**config.mk**
```make
export PLATFORM = asap7
export DESIGN_NAME = aes_sbox_lane_arbiter
export DESIGN_NICKNAME = d
export VERILOG_FILES = /design/src/rtl/aes_sbox_lane_arbiter.sv
export SDC_FILE = /design/constraint.sdc
export NUM_CORES = 1
export LEC_CHECK = 0
export BUFFER_PORTS_ARGS = -buffer_cell BUFx4_ASAP7_75t_R
export CAP_MARGIN = 20
export CORE_ASPECT_RATIO = 1.4
export CORE_MARGIN = 1
export CORE_UTILIZATION = 40
export CORNER = WC
export CTS_CLUSTER_SIZE = 14
export DETAILED_ROUTE_END_ITERATION = 10
export PLACE_DENSITY = 0.63
export SYNTH_ARGS = -nofsm -noshare
export SYNTH_HDL_FRONTEND = slang
export SYNTH_SLANG_ARGS = --single-unit
```
**constraint.sdc**
```tcl
# times in ps, capacitances in fF
create_clock -name clk -period 790 [get_ports clk]
set_input_delay 158 -clock clk [delete_from_list [all_inputs] [get_ports clk]]
set_output_delay 158 -clock clk [all_outputs]
set_load 3 [all_outputs]
```
**src/rtl/aes_sbox_lane_arbiter.sv**
```systemverilog
// aes_sbox_lane_arbiter
// Shares one 32-bit S-box lane (four external combinational S-boxes) between
// a 128-bit SubBytes job (four lane cycles) and a 32-bit SubWord job (one lane
// cycle). SubWord either always wins (PRIO_SW=1) or alternates with SubBytes.
module aes_sbox_lane_arbiter #(
    parameter bit PRIO_SW = 1'b1
) (
    input  logic         clk,
    input  logic         rst,
    input  logic         sb_req_valid,
    output logic         sb_req_ready,
    input  logic [127:0] sb_state_in,
    output logic         sb_resp_valid,
    output logic [127:0] sb_state_out,
    input  logic         sw_req_valid,
    output logic         sw_req_ready,
    input  logic [31:0]  sw_word_in,
    output logic         sw_resp_valid,
    output logic [31:0]  sw_word_out,
    output logic [31:0]  lane_in,
    input  logic [31:0]  lane_out,
    output logic         busy
);

    typedef enum logic [0:0] {
        ST_IDLE = 1'b0,
        ST_RUN  = 1'b1
    } state_t;

    // Identity of the last lane user, for round-robin alternation.
    localparam logic OWN_SB = 1'b0;
    localparam logic OWN_SW = 1'b1;

    state_t       state_r;
    logic [1:0]   word_cnt_r;
    logic         rr_last_r;
    logic [127:0] in_buf_r;
    logic [95:0]  out_buf_r;   // words 0..2 of the result; word 3 comes straight off the lane

    logic         sw_own_s;
    logic         sb_own_s;
    logic [31:0]  sb_word_s;

    // Decide who owns the lane this cycle and steer the matching word onto it.
    always_comb begin
        sw_own_s  = 1'b0;
        sb_own_s  = 1'b0;
        sb_word_s = 32'h0000_0000;
        lane_in   = 32'h0000_0000;

        case (word_cnt_r)
            2'd0:    sb_word_s = in_buf_r[127:96];
            2'd1:    sb_word_s = in_buf_r[95:64];
            2'd2:    sb_word_s = in_buf_r[63:32];
            default: sb_word_s = in_buf_r[31:0];
        endcase

        // Nobody is granted while reset is held, so no lane traffic leaks out.
        if (rst) begin
            sw_own_s = 1'b0;
            sb_own_s = 1'b0;
        end else if (sw_req_valid &&
                     ((state_r == ST_IDLE) || (PRIO_SW == 1'b1) || (rr_last_r == OWN_SB))) begin
            sw_own_s = 1'b1;
        end else if (state_r == ST_RUN) begin
            sb_own_s = 1'b1;
        end else begin
            sw_own_s = 1'b0;
            sb_own_s = 1'b0;
        end

        if (sw_own_s) begin
            lane_in = sw_word_in;
        end else if (sb_own_s) begin
            lane_in = sb_word_s;
        end else begin
            lane_in = 32'h0000_0000;
        end
    end

    assign sw_req_ready = sw_own_s;
    assign sb_req_ready = (state_r == ST_IDLE) && !rst;
    assign busy         = (state_r == ST_RUN);

    // SubBytes sequencing FSM, round-robin history and registered responses.
    always_ff @(posedge clk) begin
        if (rst) begin
            state_r       <= ST_IDLE;
            word_cnt_r    <= 2'd0;
            rr_last_r     <= OWN_SB;
            in_buf_r      <= 128'h0;
            out_buf_r     <= 96'h0;
            sb_resp_valid <= 1'b0;
            sb_state_out  <= 128'h0;
            sw_resp_valid <= 1'b0;
            sw_word_out   <= 32'h0000_0000;
        end else begin
            sb_resp_valid <= 1'b0;
            sw_resp_valid <= sw_own_s;

            if (sw_own_s) begin
                sw_word_out <= lane_out;
                rr_last_r   <= OWN_SW;
            end else if (sb_own_s) begin
                rr_last_r   <= OWN_SB;
            end else begin
                rr_last_r   <= rr_last_r;
            end

            case (state_r)
                ST_IDLE: begin
                    // The lane is not used by SubBytes in the accept cycle.
                    if (sb_req_valid) begin
                        in_buf_r   <= sb_state_in;
                        word_cnt_r <= 2'd0;
                        state_r    <= ST_RUN;
                    end
                end
                ST_RUN: begin
                    if (sb_own_s) begin
                        word_cnt_r <= word_cnt_r + 2'd1;
                        case (word_cnt_r)
                            2'd0:    out_buf_r[95:64] <= lane_out;
                            2'd1:    out_buf_r[63:32] <= lane_out;
                            2'd2:    out_buf_r[31:0]  <= lane_out;
                            default: begin
                                sb_state_out  <= {out_buf_r, lane_out};
                                sb_resp_valid <= 1'b1;
                                state_r       <= ST_IDLE;
                            end
                        endcase
                    end
                end
                default: state_r <= ST_IDLE;
            endcase
        end
    end

endmodule

```
* After elaboration in Yosys (flattened, before gate mapping)
Index checks and enable logic that the tools add are counted.
** Operators by class
- Add/sub/neg operators :: 1
- Equality and inequality tests :: 4
- Multiplexer cells :: 16
- Bitwise operators :: 3
- Reduce and logical (&&, ||, !) cells :: 11
** Operators with widths (count)
- 32-bit case mux with 3 select lines :: 1
- 32-bit two-way mux :: 2
- 3-bit AND reduction :: 4
- 1-bit two-way mux :: 9
- 3-bit OR reduction :: 2
- 2-bit two-way mux :: 2
- 2-bit case mux with 2 select lines :: 1
- 2-bit AND reduction :: 2
- 1-bit NOT :: 3
- 2-bit by 1-bit adder with 2-bit output, second input constant :: 1
- 2-bit by 1-bit equality test with 1-bit output, second input constant :: 1
- 2-bit equality test, second input constant :: 1
- 2-bit zero test :: 1
- 2-bit by 1-bit inequality test with 1-bit output, second input constant :: 1
- 2-bit inequality test, second input constant :: 1
- 1-bit case mux with 2 select lines :: 1
- 1-bit logical AND :: 1
- 1-bit zero test :: 1
** Storage, ports and cells
- Register bits after elaboration :: 389
- Input port bits :: 196
- Word-level logic and storage cells :: 45

* Depth between registers and ports, before layout
Gate-level depths: netlist (run 1).
- Depth after elaboration :: 5
- Depth in mapped cells :: 7

* Least setup slack after synthesis (run 1)
Ideal clock, no wire load.
- Path kind :: input to output
- Start :: input rst
- End :: output lane_in[22]
- Data arrival time :: 389.7 ps
- Required time :: 632.0 ps
- Path slack :: 242.3 ps
- Stages on the path :: 5
- Cells stage by stage :: BUFx6f INVx1 AND2x2 BUFx2 AO222x2
** Between the ends
- Elaborated cells on any way between the ends :: 4
- Those cells by class :: mux (4)
** RTL lines
- from (decl) :: RTL line 9 : input logic rst,
- 1-bit two-way mux :: RTL line 59 : if (rst) begin
- via sw_req_ready :: RTL line 16 : output logic sw_req_ready,
- 32-bit two-way mux :: RTL line 72 : if (sw_own_s) begin
- to (decl) :: RTL line 20 : output logic [31:0] lane_in,
The timed path passes the listed nets, and every way through them passes these cells.

* Worst setup path in the final report (run 1)
- Start :: register word_cnt_r[0]
- End :: output lane_in[2]
** Between the ends
- Word-level cells in the longest chain between the ends :: 4
- Elaborated cells on any way between the ends :: 6
- Those cells by class :: eq/ne (2); mux (3); reduce/logical (1)
** RTL lines
- from (decl) :: RTL line 35 : logic [1:0] word_cnt_r;
- from (signal assigned) :: RTL line 121 : word_cnt_r <= word_cnt_r + 2'd1;
- 2-bit equality test (tied with other cells) :: RTL line 51 : case (word_cnt_r)
- 32-bit case mux with 3 select lines * :: RTL line 51
- 32-bit two-way mux * :: RTL line 74 : end else if (sb_own_s) begin
- 32-bit two-way mux * :: RTL line 72
Every way passes the cells marked *; elsewhere a longest branch is shown, timed or not.

==> out/results.tsv, run 1 <==
stage	metric	value	unit
floorplan	std_cell_rows	111	
global_route	grt.overflow.total	0	
floorplan	die_area	753	sq um
pwr	p_per_area	3490	mW/mm^2
route	viasPerCell	7.45	
sta	max_freq	1350	MHz
place	io_buffers	392	
setup_path	path_max_fanout	100	
worst_hold_path	min_to	word_cnt_r[0]	
sta	finalHoldViolCount	0	
clocking	cts_max_path_buffers	3	
route	ant_nets	0	
setup_path	startpoint_type	flip-flop	
clocking	clk_latency	145	ps
setup_path	reg2reg_from	word_cnt_r[1]	
place	place.gp.congestion	0.604	
clocking	hold_buffers	0	
sta	period_share	93.9	%
route	dr.pass1.iters	4	
yosys	synth.distinct_cells	23	
sta	period_minus_slack	742	ps
place	pre_cts_ws	103	ps
floorplan	initial_core_util	40.2	%
sta	setup_ws	48.2	ps
worst_hold_path	hold_depth	3	
route	drt-total-wl	6.38	mm
finish	areaGrowthSynthToFinish	13.3	%
yosys	yosys.area.top_type	DFFHQNx1	
setup_path	slowest_stage	DFFHQNx3	
flow_run	cap_viol_max_count	0	
sta	tns	0	ps
global_route	first_global_vias	15900	
global_route	grt_usage	9.85	%
setup_path	rrSetupSlack	226	ps
yosys	synthCells	1998	
yosys	synth_area_per_cell	0.129	sq um
setup_path	r2r_end	sb_state_out[99]	
yosys	yosysWarnings	1	
route	drt-initial-drc-count	426	
clocking	numCtsBuffers	31	
place	dp_hpwl	4.57	mm
floorplan	core	642	sq um
clocking	cts.sinks	389	
yosys	yosys-top-cells-count	DFFHQNx1 (389), BUFx2 (299), INVx1 (295), OA21x2 (257), OA211x2 (192)	
route	drc	0	
finish	antennaDiodeCount	0	
sta	slew_violations	0	
yosys	synth.most_common_cell	DFFHQNx1	
yosys	yosys_most_used_dff	DFFHQNx1	
yosys	ys_seq_area_share	43.9	%
route	route.vias.total	17500	
floorplan	fp.dieH	32.1	um
clocking	htreeDepth	1	
sta	relSlewSlack	9.11	%
yosys	yosys-top-cells-area	DFFHQNx1 (44%), OA21x2 (10%), OA211x2 (8.7%), BUFx2 (8.4%), NAND2x1 (5.5%)	
route	wl_per_cell	2.72	um
clocking	root_buffer	BUFx8	
sta	finalSetupViolations	0	
global_route	grt_pass1_wl	9.49	mm
yosys	ys_ff_latch	389	
outcome	status	complete, no violations	
clocking	postCtsSetupRepairBufs	0	
sta	rsz0062_at_grt	no	
floorplan	die_w	23.5	um
finish	nets	2296	
setup_path	critPathRequiredTime	632	ps
global_route	grt_max_degree	121	
setup_path	cp.arrival	584	ps
yosys	syn_nets	2194	
clocking	cts_tree	done	
setup_path	r2r_cells	6	
floorplan	io_pins	393	
worst_hold_path	hp-class	in -> reg	
clocking	clk_pin_slew	21	ps
worst_hold_path	hold_start	sb_req_valid	
finish	drive_above_1_share	49.3	%
setup_path	path_cells	BUFx6f -> OR2x2 -> OAI21x1 -> AO222x2 -> BUFx4	
sta	finalClockSkew	15.1	ps
setup_path	cp_slowest_stage_delay	101	ps
pwr	max-vdd-ir-drop	2.29	mV
pwr	p_leak	4170	nW
yosys	async_reset_ff_share	0	%
setup_path	end_kind	primary output	
yosys	yosysTopAreaCellShare	43.9	%
sta	worstMarginPinSlew	291	ps
clocking	cts_resized	0	
setup_path	critPathKind	reg -> out	
yosys	synth_area	258	sq um
sta	hold_slack	62.4	ps
## logic make-up after synthesis
family / count (synthesis) / synth area share [%]
AOI/OAI and AO/OA: 612 / 28.3
xor gates and xnor gates: 1 / 0.0621
buffers and inverters: 658 / 15.7
DFF: 389 / 43.9
and+or+nand+nor: 338 / 12.0
## cell usage in the layout (no fill, tap or decap)
master,count
BUFx8,3
BUFx3,7
AOI211x1,64
AND5x1,32
NOR2x1,3
XOR2x2,1
INVx2,2
BUFx2,43
BUFx6f,6
AOI21x1,2
NAND2x1,163
BUFx16f,28
BUFx4,392
DFFHQNx1,387
OA21x2,257
AO222x2,32
OR2x2,66
OR3x1,32
BUFx10,1
OA211x2,192
INVx4,3
DFFHQNx3,1
OR5x1,1
AND2x2,4
DFFHQNx2,1
OR4x1,3
AND4x1,32
BUFx5,9
INVx1,290
AND3x1,2
OAI21x1,65
## worst max path at each step
stage / from / endpoint / slack, ps / cells past startpoint
finish: word_cnt_r[0] / lane_in[2] / 48 / 5
global route: word_cnt_r[0] / lane_in[2] / 20 / 5
CTS: word_cnt_r[0] / lane_in[2] / 53 / 5
detailed placement: rst / lane_in[0] / 103 / 5
global placement: rst / lane_in[5] / 108 / 5
floorplan: rst / lane_in[22] / 242 / 5
## critical path: cells and delay by family (launching register included)
kind / cells / cell delay (ps)
compound gates: 2 / 88
buf+inv: 2 / 139
flops: 1 / 101
simple gates: 1 / 70
## flip-flops by register name, summed over array words and instances, names as in the netlist
register	flops
sb_state_out	128
busy	1
in_buf_r	128
out_buf_r	96
sw_word_out	32
sb_resp_valid	1
word_cnt_r	2
sw_resp_valid	1
## routing by layer
layer  wire [um]  vias up  track usage [%]  share of wire [%]
M1             -     6729                -                  -
M2          2390     9508             22.0                 37
M3          3040     1063             19.7                 48
M4           790      175             4.63                 12
M5           163        2             1.84                2.6
M6             0        0                0                  0
M7             0        -                0                  0
## metrics by stage
stage	util, %	total power, mW	area, sq um	instances
2_1_floorplan	-	0.611	258	1998
3_3_place_gp	43.8	0.637	281	2289
3_5_place_dp	43.8	0.637	281	2289
4_1_cts	45.6	1.03	293	2346
5_1_grt	45.6	1.05	293	2346
6_report	45.6	1.02	293	2346
## where the power goes
part / internal (mW) / leakage [nW] / switching, mW
logic: 0.0670 / 2900 / 0.0590
registers: 0.483 / 1030 / 0.0118
clock network: 0.229 / 236 / 0.168
## area by class of cell
cell class,instances,area [sq um]
Tap cell,222,6.47
Fill cell,3171,350
Sequential cell,389,113
Multi-Input combinational cell,951,104
Clock buffer,57,11.5
Timing Repair Buffer,432,43.9
Inverter,295,13.1
No activity file was read; power rests on OpenSTA's default activity.
==> inputs of run 2 (changes only) <==
--- a/config.mk
+++ b/config.mk
@@ -7,7 +7,6 @@
 export LEC_CHECK = 0
 export BUFFER_PORTS_ARGS = -buffer_cell BUFx4_ASAP7_75t_R
 export CAP_MARGIN = 20
-export CORE_ASPECT_RATIO = 1.4
 export CORE_MARGIN = 1
 export CORE_UTILIZATION = 40
 export CORNER = WC
==> constraint.sdc (replaced) <==
# times in ps, capacitances in fF
create_clock -name clk -period 890 [get_ports clk]
set_input_delay 178 -clock clk [delete_from_list [all_inputs] [get_ports clk]]
set_output_delay 178 -clock clk [all_outputs]
set_load 5 [all_outputs]
==> run 2 against run 1 <==
  * Sequential power shrank 11%
  * Flip-flop and latch count is the same
  * Largest power group unchanged
  * Power shrank 12%
  * Critical path depth shrank 1
  * Cell count shrank 0.13%
  * Setup slack gained 57 ps
  * Clock power shrank 13%
==> out/results.tsv, run 2 (synthesis gave the netlist of run 1 again) <==
stage	metric	value	unit
place	place.gp.congestion	0.591	
pwr	p_leak	4150	nW
clocking	cts_resized	0	
route	ant_nets	0	
route	dr.pass1.iters	4	
floorplan	std_cell_rows	93	
clocking	numCtsBuffers	31	
floorplan	initial_core_util	40.6	%
route	route.vias.total	17500	
setup_path	cp_num_cells	4	
sta	period_share	88.1	%
sta	finalHoldViolCount	0	
setup_path	critPathKind	reg -> out	
setup_path	end_kind	primary output	
place	io_buffers	392	
sta	tns	0	ps
setup_path	path_cells	NOR2x1 -> AND2x2 -> AO222x2 -> BUFx4	
clocking	cts_tree	done	
finish	nets	2291	
route	viasPerCell	7.46	
clocking	postCtsSetupRepairBufs	0	
global_route	grt_pass1_wl	9.50	mm
clocking	clk_latency	151	ps
sta	period_minus_slack	784	ps
clocking	cts_max_path_buffers	3	
global_route	grt_usage	9.82	%
pwr	total_power	0.903	mW
setup_path	endpoint	lane_in[31]	
floorplan	die_w	27.4	um
setup_path	startpoint_type	flip-flop	
finish	layout_commonest_cell	BUFx4	
clocking	clk_pin_slew	20	ps
finish	antennaDiodeCount	0	
setup_path	slowest_stage	DFFHQNx2	
sta	worstMarginPinSlew	313	ps
finish	reg.largest.list	in_buf_r x128, sb_state_out x128, out_buf_r x96	
setup_path	rrSetupSlack	269	ps
setup_path	cp.arrival	606	ps
pwr	switching_share	23.8	%
flow_run	cap_viol_max_count	0	
clocking	hold_buffers	0	
sta	slew_violations	0	
finish	drive_above_1_share	49.0	%
pwr	power_frac_seq	48.7	%
route	drt-initial-drc-count	463	
setup_path	reg2reg_from	word_cnt_r[1]	
setup_path	cpLargestDelayFamily	flip-flops	
clocking	cts.sinks	389	
floorplan	die_area	752	sq um
pwr	max-vdd-ir-drop	1.58	mV
worst_hold_path	hp-class	in -> reg	
finish	layout_common_cells	BUFx4 (392), DFFHQNx1 (387), INVx1 (290)	
setup_path	path_max_fanout	32	
pwr	p_per_area	3090	mW/mm^2
route	wl_per_cell	2.71	um
global_route	grt_max_degree	120	
sta	hold_slack	69.1	ps
pwr	power_switching	0.215	mW
sta	finalSetupViolations	0	
sta	finalClockSkew	18.4	ps
setup_path	crit_buf_inv	1	
setup_path	critPathRequiredTime	712	ps
setup_path	r2r_cells	4	
setup_path	setup.worst_path.start	word_cnt_r[1]	
floorplan	io_pins	393	
outcome	status	complete, no violations	
pwr	intPower	0.684	mW
place	dp_hpwl	4.41	mm
pwr	clkPwrFrac	38.3	%
floorplan	fp.dieH	27.4	um
setup_path	r2r_end	out_buf_r[41]	
pwr	comb_power_share	13.0	%
route	drt-total-wl	6.34	mm
setup_path	cp_slowest_stage_delay	144	ps
floorplan	core	637	sq um
clocking	root_buffer	BUFx8	
global_route	grt.overflow.total	0	
global_route	first_global_vias	16100	
clocking	htreeDepth	1	
sta	max_freq	1270	MHz
sta	rsz0062_at_grt	no	
route	drc	0	
sta	relSlewSlack	2.20	%
finish	areaGrowthSynthToFinish	13.2	%
==> run 2: cell count changes in the layout (fill, tap and decap cells not counted), sizes merged <==
cell	delta
CKINVDC	+1
BUF	-15
==> run 2: per-layer routing <==
layer / track usage (%) / part of all wire [%] / vias to the layer above / wire [um]
M1: - / - / 6710 / -
M2: 22.6 / 39 / 9496 / 2480
M6: 0 / 0.079 / 0 / 5
M7: 0 / 0 / - / 0
M3: 18.9 / 46 / 1016 / 2940
M4: 4.13 / 10 / 246 / 663
M5: 2.35 / 4.0 / 6 / 253
==> run 2: metrics by stage <==
stage	instance area, sq um	worst slack [ps]	cells	util, %
floorplan	258	288	1998	-
detailed placement	281	140	2293	44.1
global placement	281	143	2293	44.1
finish	293	106	2343	45.9
CTS	292	102	2341	45.8
global route	293	83.7	2343	45.9
==> run 2: final cells by class <==
class	instances	area [sq um]
Sequential cell	389	113
Multi-Input combinational cell	951	104
Clock buffer	47	10.7
Timing Repair Buffer	427	43.7
Tap cell	233	6.79
Fill cell	3125	345
Clock inverter	1	0.437
Inverter	295	13.1
==> run 2: worst register-to-register path, stage delays in order (launching register included) <==
cell,delay [ps]
DFFHQNx2,150
INVx2,131
NOR2x1,165
BUFx2,100
OA211x2,61
==> run 2: worst min-delay path by stage <==
stage,from,end,slack [ps],cells past startpoint
finish,rst,busy,69,2
global route,rst,busy,59,2
CTS,rst,busy,62,2
detailed placement,out_buf_r[88],out_buf_r[88],85,1
global placement,out_buf_r[22],out_buf_r[22],86,1
floorplan,out_buf_r[31],out_buf_r[31],83,1
==> run 2: power groups by stage <==
stage	Combinational [mW]	Sequential [mW]	Clock (mW)
final	0.117	0.440	0.346
after detailed placement	0.117	0.452	0
after floorplan	0.0952	0.451	0
after global routing	0.123	0.440	0.365
after CTS	0.118	0.440	0.351
after global placement	0.117	0.452	0
==> inputs of run 3 (changes only) <==
--- a/config.mk
+++ b/config.mk
@@ -6,13 +6,15 @@
 export NUM_CORES = 1
 export LEC_CHECK = 0
 export BUFFER_PORTS_ARGS = -buffer_cell BUFx4_ASAP7_75t_R
-export CAP_MARGIN = 20
+export CAP_MARGIN = 25
+export CORE_ASPECT_RATIO = 1.2
 export CORE_MARGIN = 1
 export CORE_UTILIZATION = 40
 export CORNER = WC
 export CTS_CLUSTER_SIZE = 14
 export DETAILED_ROUTE_END_ITERATION = 10
 export PLACE_DENSITY = 0.63
+export SLEW_MARGIN = 20
 export SYNTH_ARGS = -nofsm -noshare
 export SYNTH_HDL_FRONTEND = slang
 export SYNTH_SLANG_ARGS = --single-unit
==> run 3 against run 2 <==
  * Clock skew is 4.3 ps lower
  * Non-clock buffer count is 1 higher
  * Setup slack worse by 65 ps
  * Via count hardly changed
  * Worst hold slack better by 17 ps
  * First-iteration DRC count is 10% lower
  * Die area hardly changed
  * Clock power is 2% lower
  * Critical path depth is 1 higher
  * Register-to-register slack worse by 87 ps
  * Wire length is 0.13% lower
  * Largest cell class unchanged
==> out/results.tsv, run 3 (synthesis gave the netlist of run 1 again) <==
stage	metric	value	unit
outcome	status	complete, no violations	
clocking	cts.sinks	389	
floorplan	std_cell_rows	102	
setup_path	critPathRequiredTime	712	ps
finish	seq_area	113	sq um
place	dp_hpwl	4.38	mm
floorplan	initial_core_util	40.5	%
route	ant_nets	0	
sta	relSlewSlack	21.9	%
place	io_buffers	392	
finish	antennaDiodeCount	0	
finish	layout_commonest_cell	BUFx4	
clocking	clk_latency	143	ps
route	wl_per_cell	2.74	um
route	wl_m4	749	um
route	viasPerCell	7.56	
sta	finalSetupViolations	0	
route	drt-initial-drc-count	416	
sta	rsz0062_at_grt	no	
worst_hold_path	hp-class	reg -> reg	
global_route	grt_pass1_wl	9.40	mm
pwr	p_leak	4200	nW
floorplan	core	638	sq um
clocking	numCtsBuffers	31	
clocking	htreeDepth	1	
floorplan	die_area	752	sq um
sta	period_share	95.4	%
route	drc	0	
clocking	cts_tree	done	
clocking	cts_max_path_buffers	3	
route	dr.pass1.iters	4	
route	dr_wl_m3	2.94	mm
route	drt-total-wl	6.33	mm
sta	slew_violations	0	
setup_path	path_max_fanout	33	
sta	period_minus_slack	849	ps
finish	layout_common_cells	BUFx4 (392), DFFHQNx1 (387), INVx1 (290)	
finish	areaGrowthSynthToFinish	13.4	%
finish	drive_above_1_share	49.0	%
floorplan	io_pins	393	
global_route	grt_max_degree	129	
pwr	max-vdd-ir-drop	1.61	mV
clocking	postCtsSetupRepairBufs	0	
global_route	grt_usage	9.76	%
clocking	root_buffer	BUFx8	
flow_run	cap_viol_max_count	0	
finish	nets	2292	
setup_path	end_kind	primary output	
global_route	first_global_vias	15800	
clocking	clk_pin_slew	20	ps
finish	reg.largest.list	in_buf_r x128, sb_state_out x128, out_buf_r x96	
route	route.vias.total	17500	
sta	tns	0	ps
pwr	total_power	0.899	mW
floorplan	die_w	25.2	um
setup_path	startpoint_type	flip-flop	
sta	finalClockSkew	14.1	ps
finish	multi_input_area	104	sq um
sta	finalHoldViolCount	0	
floorplan	fp.dieH	29.8	um
route	m2Wirelength	2.47	mm
pwr	p_per_area	3070	mW/mm^2
sta	worstMarginPinSlew	250	ps
setup_path	cp.arrival	671	ps
global_route	grt.overflow.total	0	
place	place.gp.congestion	0.595	
place	dpl_cell_area	280	sq um
finish	num-fill-cells	3174	
setup_path	critPathKind	reg -> out	
sta	max_freq	1180	MHz
finish	design_area	293	sq um
==> run 3: changes by cell type in the layout (fill, tap and decap cells not counted) <==
cell	previous run	this run
BUFx6f	4	6
INVx6	0	1
BUFx5	5	3
BUFx3	4	9
CKINVDCx16	1	0
BUFx16f	29	33
BUFx2	35	23
BUFx4f	1	0
INVx4	3	2
BUFx10	0	2
BUFx24	1	2
==> run 3: power breakdown <==
| part | switching, mW | leakage [nW] | total (mW) | internal (mW) |
|---|---|---|---|---|
| sequential | 0.0110 | 1030 | 0.441 | 0.429 |
| combinational | 0.0547 | 2950 | 0.118 | 0.0606 |
| clock | 0.147 | 224 | 0.340 | 0.194 |
| total | 0.212 | 4200 | 0.899 | 0.683 |
==> run 3: what timing repair did <==
item	in CTS	in global routing
setup endpoints to repair	0	18
hold buffers	0	0
gates resized for setup	0	2
==> run 3: cell type report <==
type	instances	area share (%)
inverters	295	4.47
clock buffers	45	3.64
repair buffers	428	15.5
multi-input cells	951	35.6
well taps	204	2.03
flip-flops and latches	389	38.7
==> run 3: critical path: stages (launching register included) <==
cell	delay, ps
DFFHQNx3	175
INVx6	81
BUFx3	94
OAI21x1	36
AO222x2	67
BUFx4	51
==> run 3: metal layers <==
metal	up-vias	GRT usage (%)
M1	6709	-
M2	9541	22.5
M3	1047	19.0
M4	179	4.44
M5	2	1.77
M6	0	0
M7	-	0
==> run 3: worst paths after layout <==
path	startpoint	end	slack (ps)	depth (start not counted)
worst max-delay path	word_cnt_r[0]	lane_in[23]	41	5
worst min-delay path	out_buf_r[81]	out_buf_r[81]	86	1
worst max register to register	word_cnt_r[0]	sb_state_out[91]	182	7
worst min register to register	out_buf_r[81]	out_buf_r[81]	86	1
==> run 3: per-stage QoR <==
| stage | setup slack (ps) | utilization, % | hold WS [ps] | instances |
|---|---|---|---|---|
| finish | 40.6 | 45.9 | 85.8 | 2312 |
| global route | 4.86 | 45.9 | 78.0 | 2312 |
| CTS | 6.92 | 45.5 | 83.1 | 2303 |
| detailed placement | 112 | 43.8 | 85.1 | 2258 |
| global placement | 120 | 43.8 | 85.2 | 2258 |
| floorplan | 288 | - | 82.8 | 1998 |
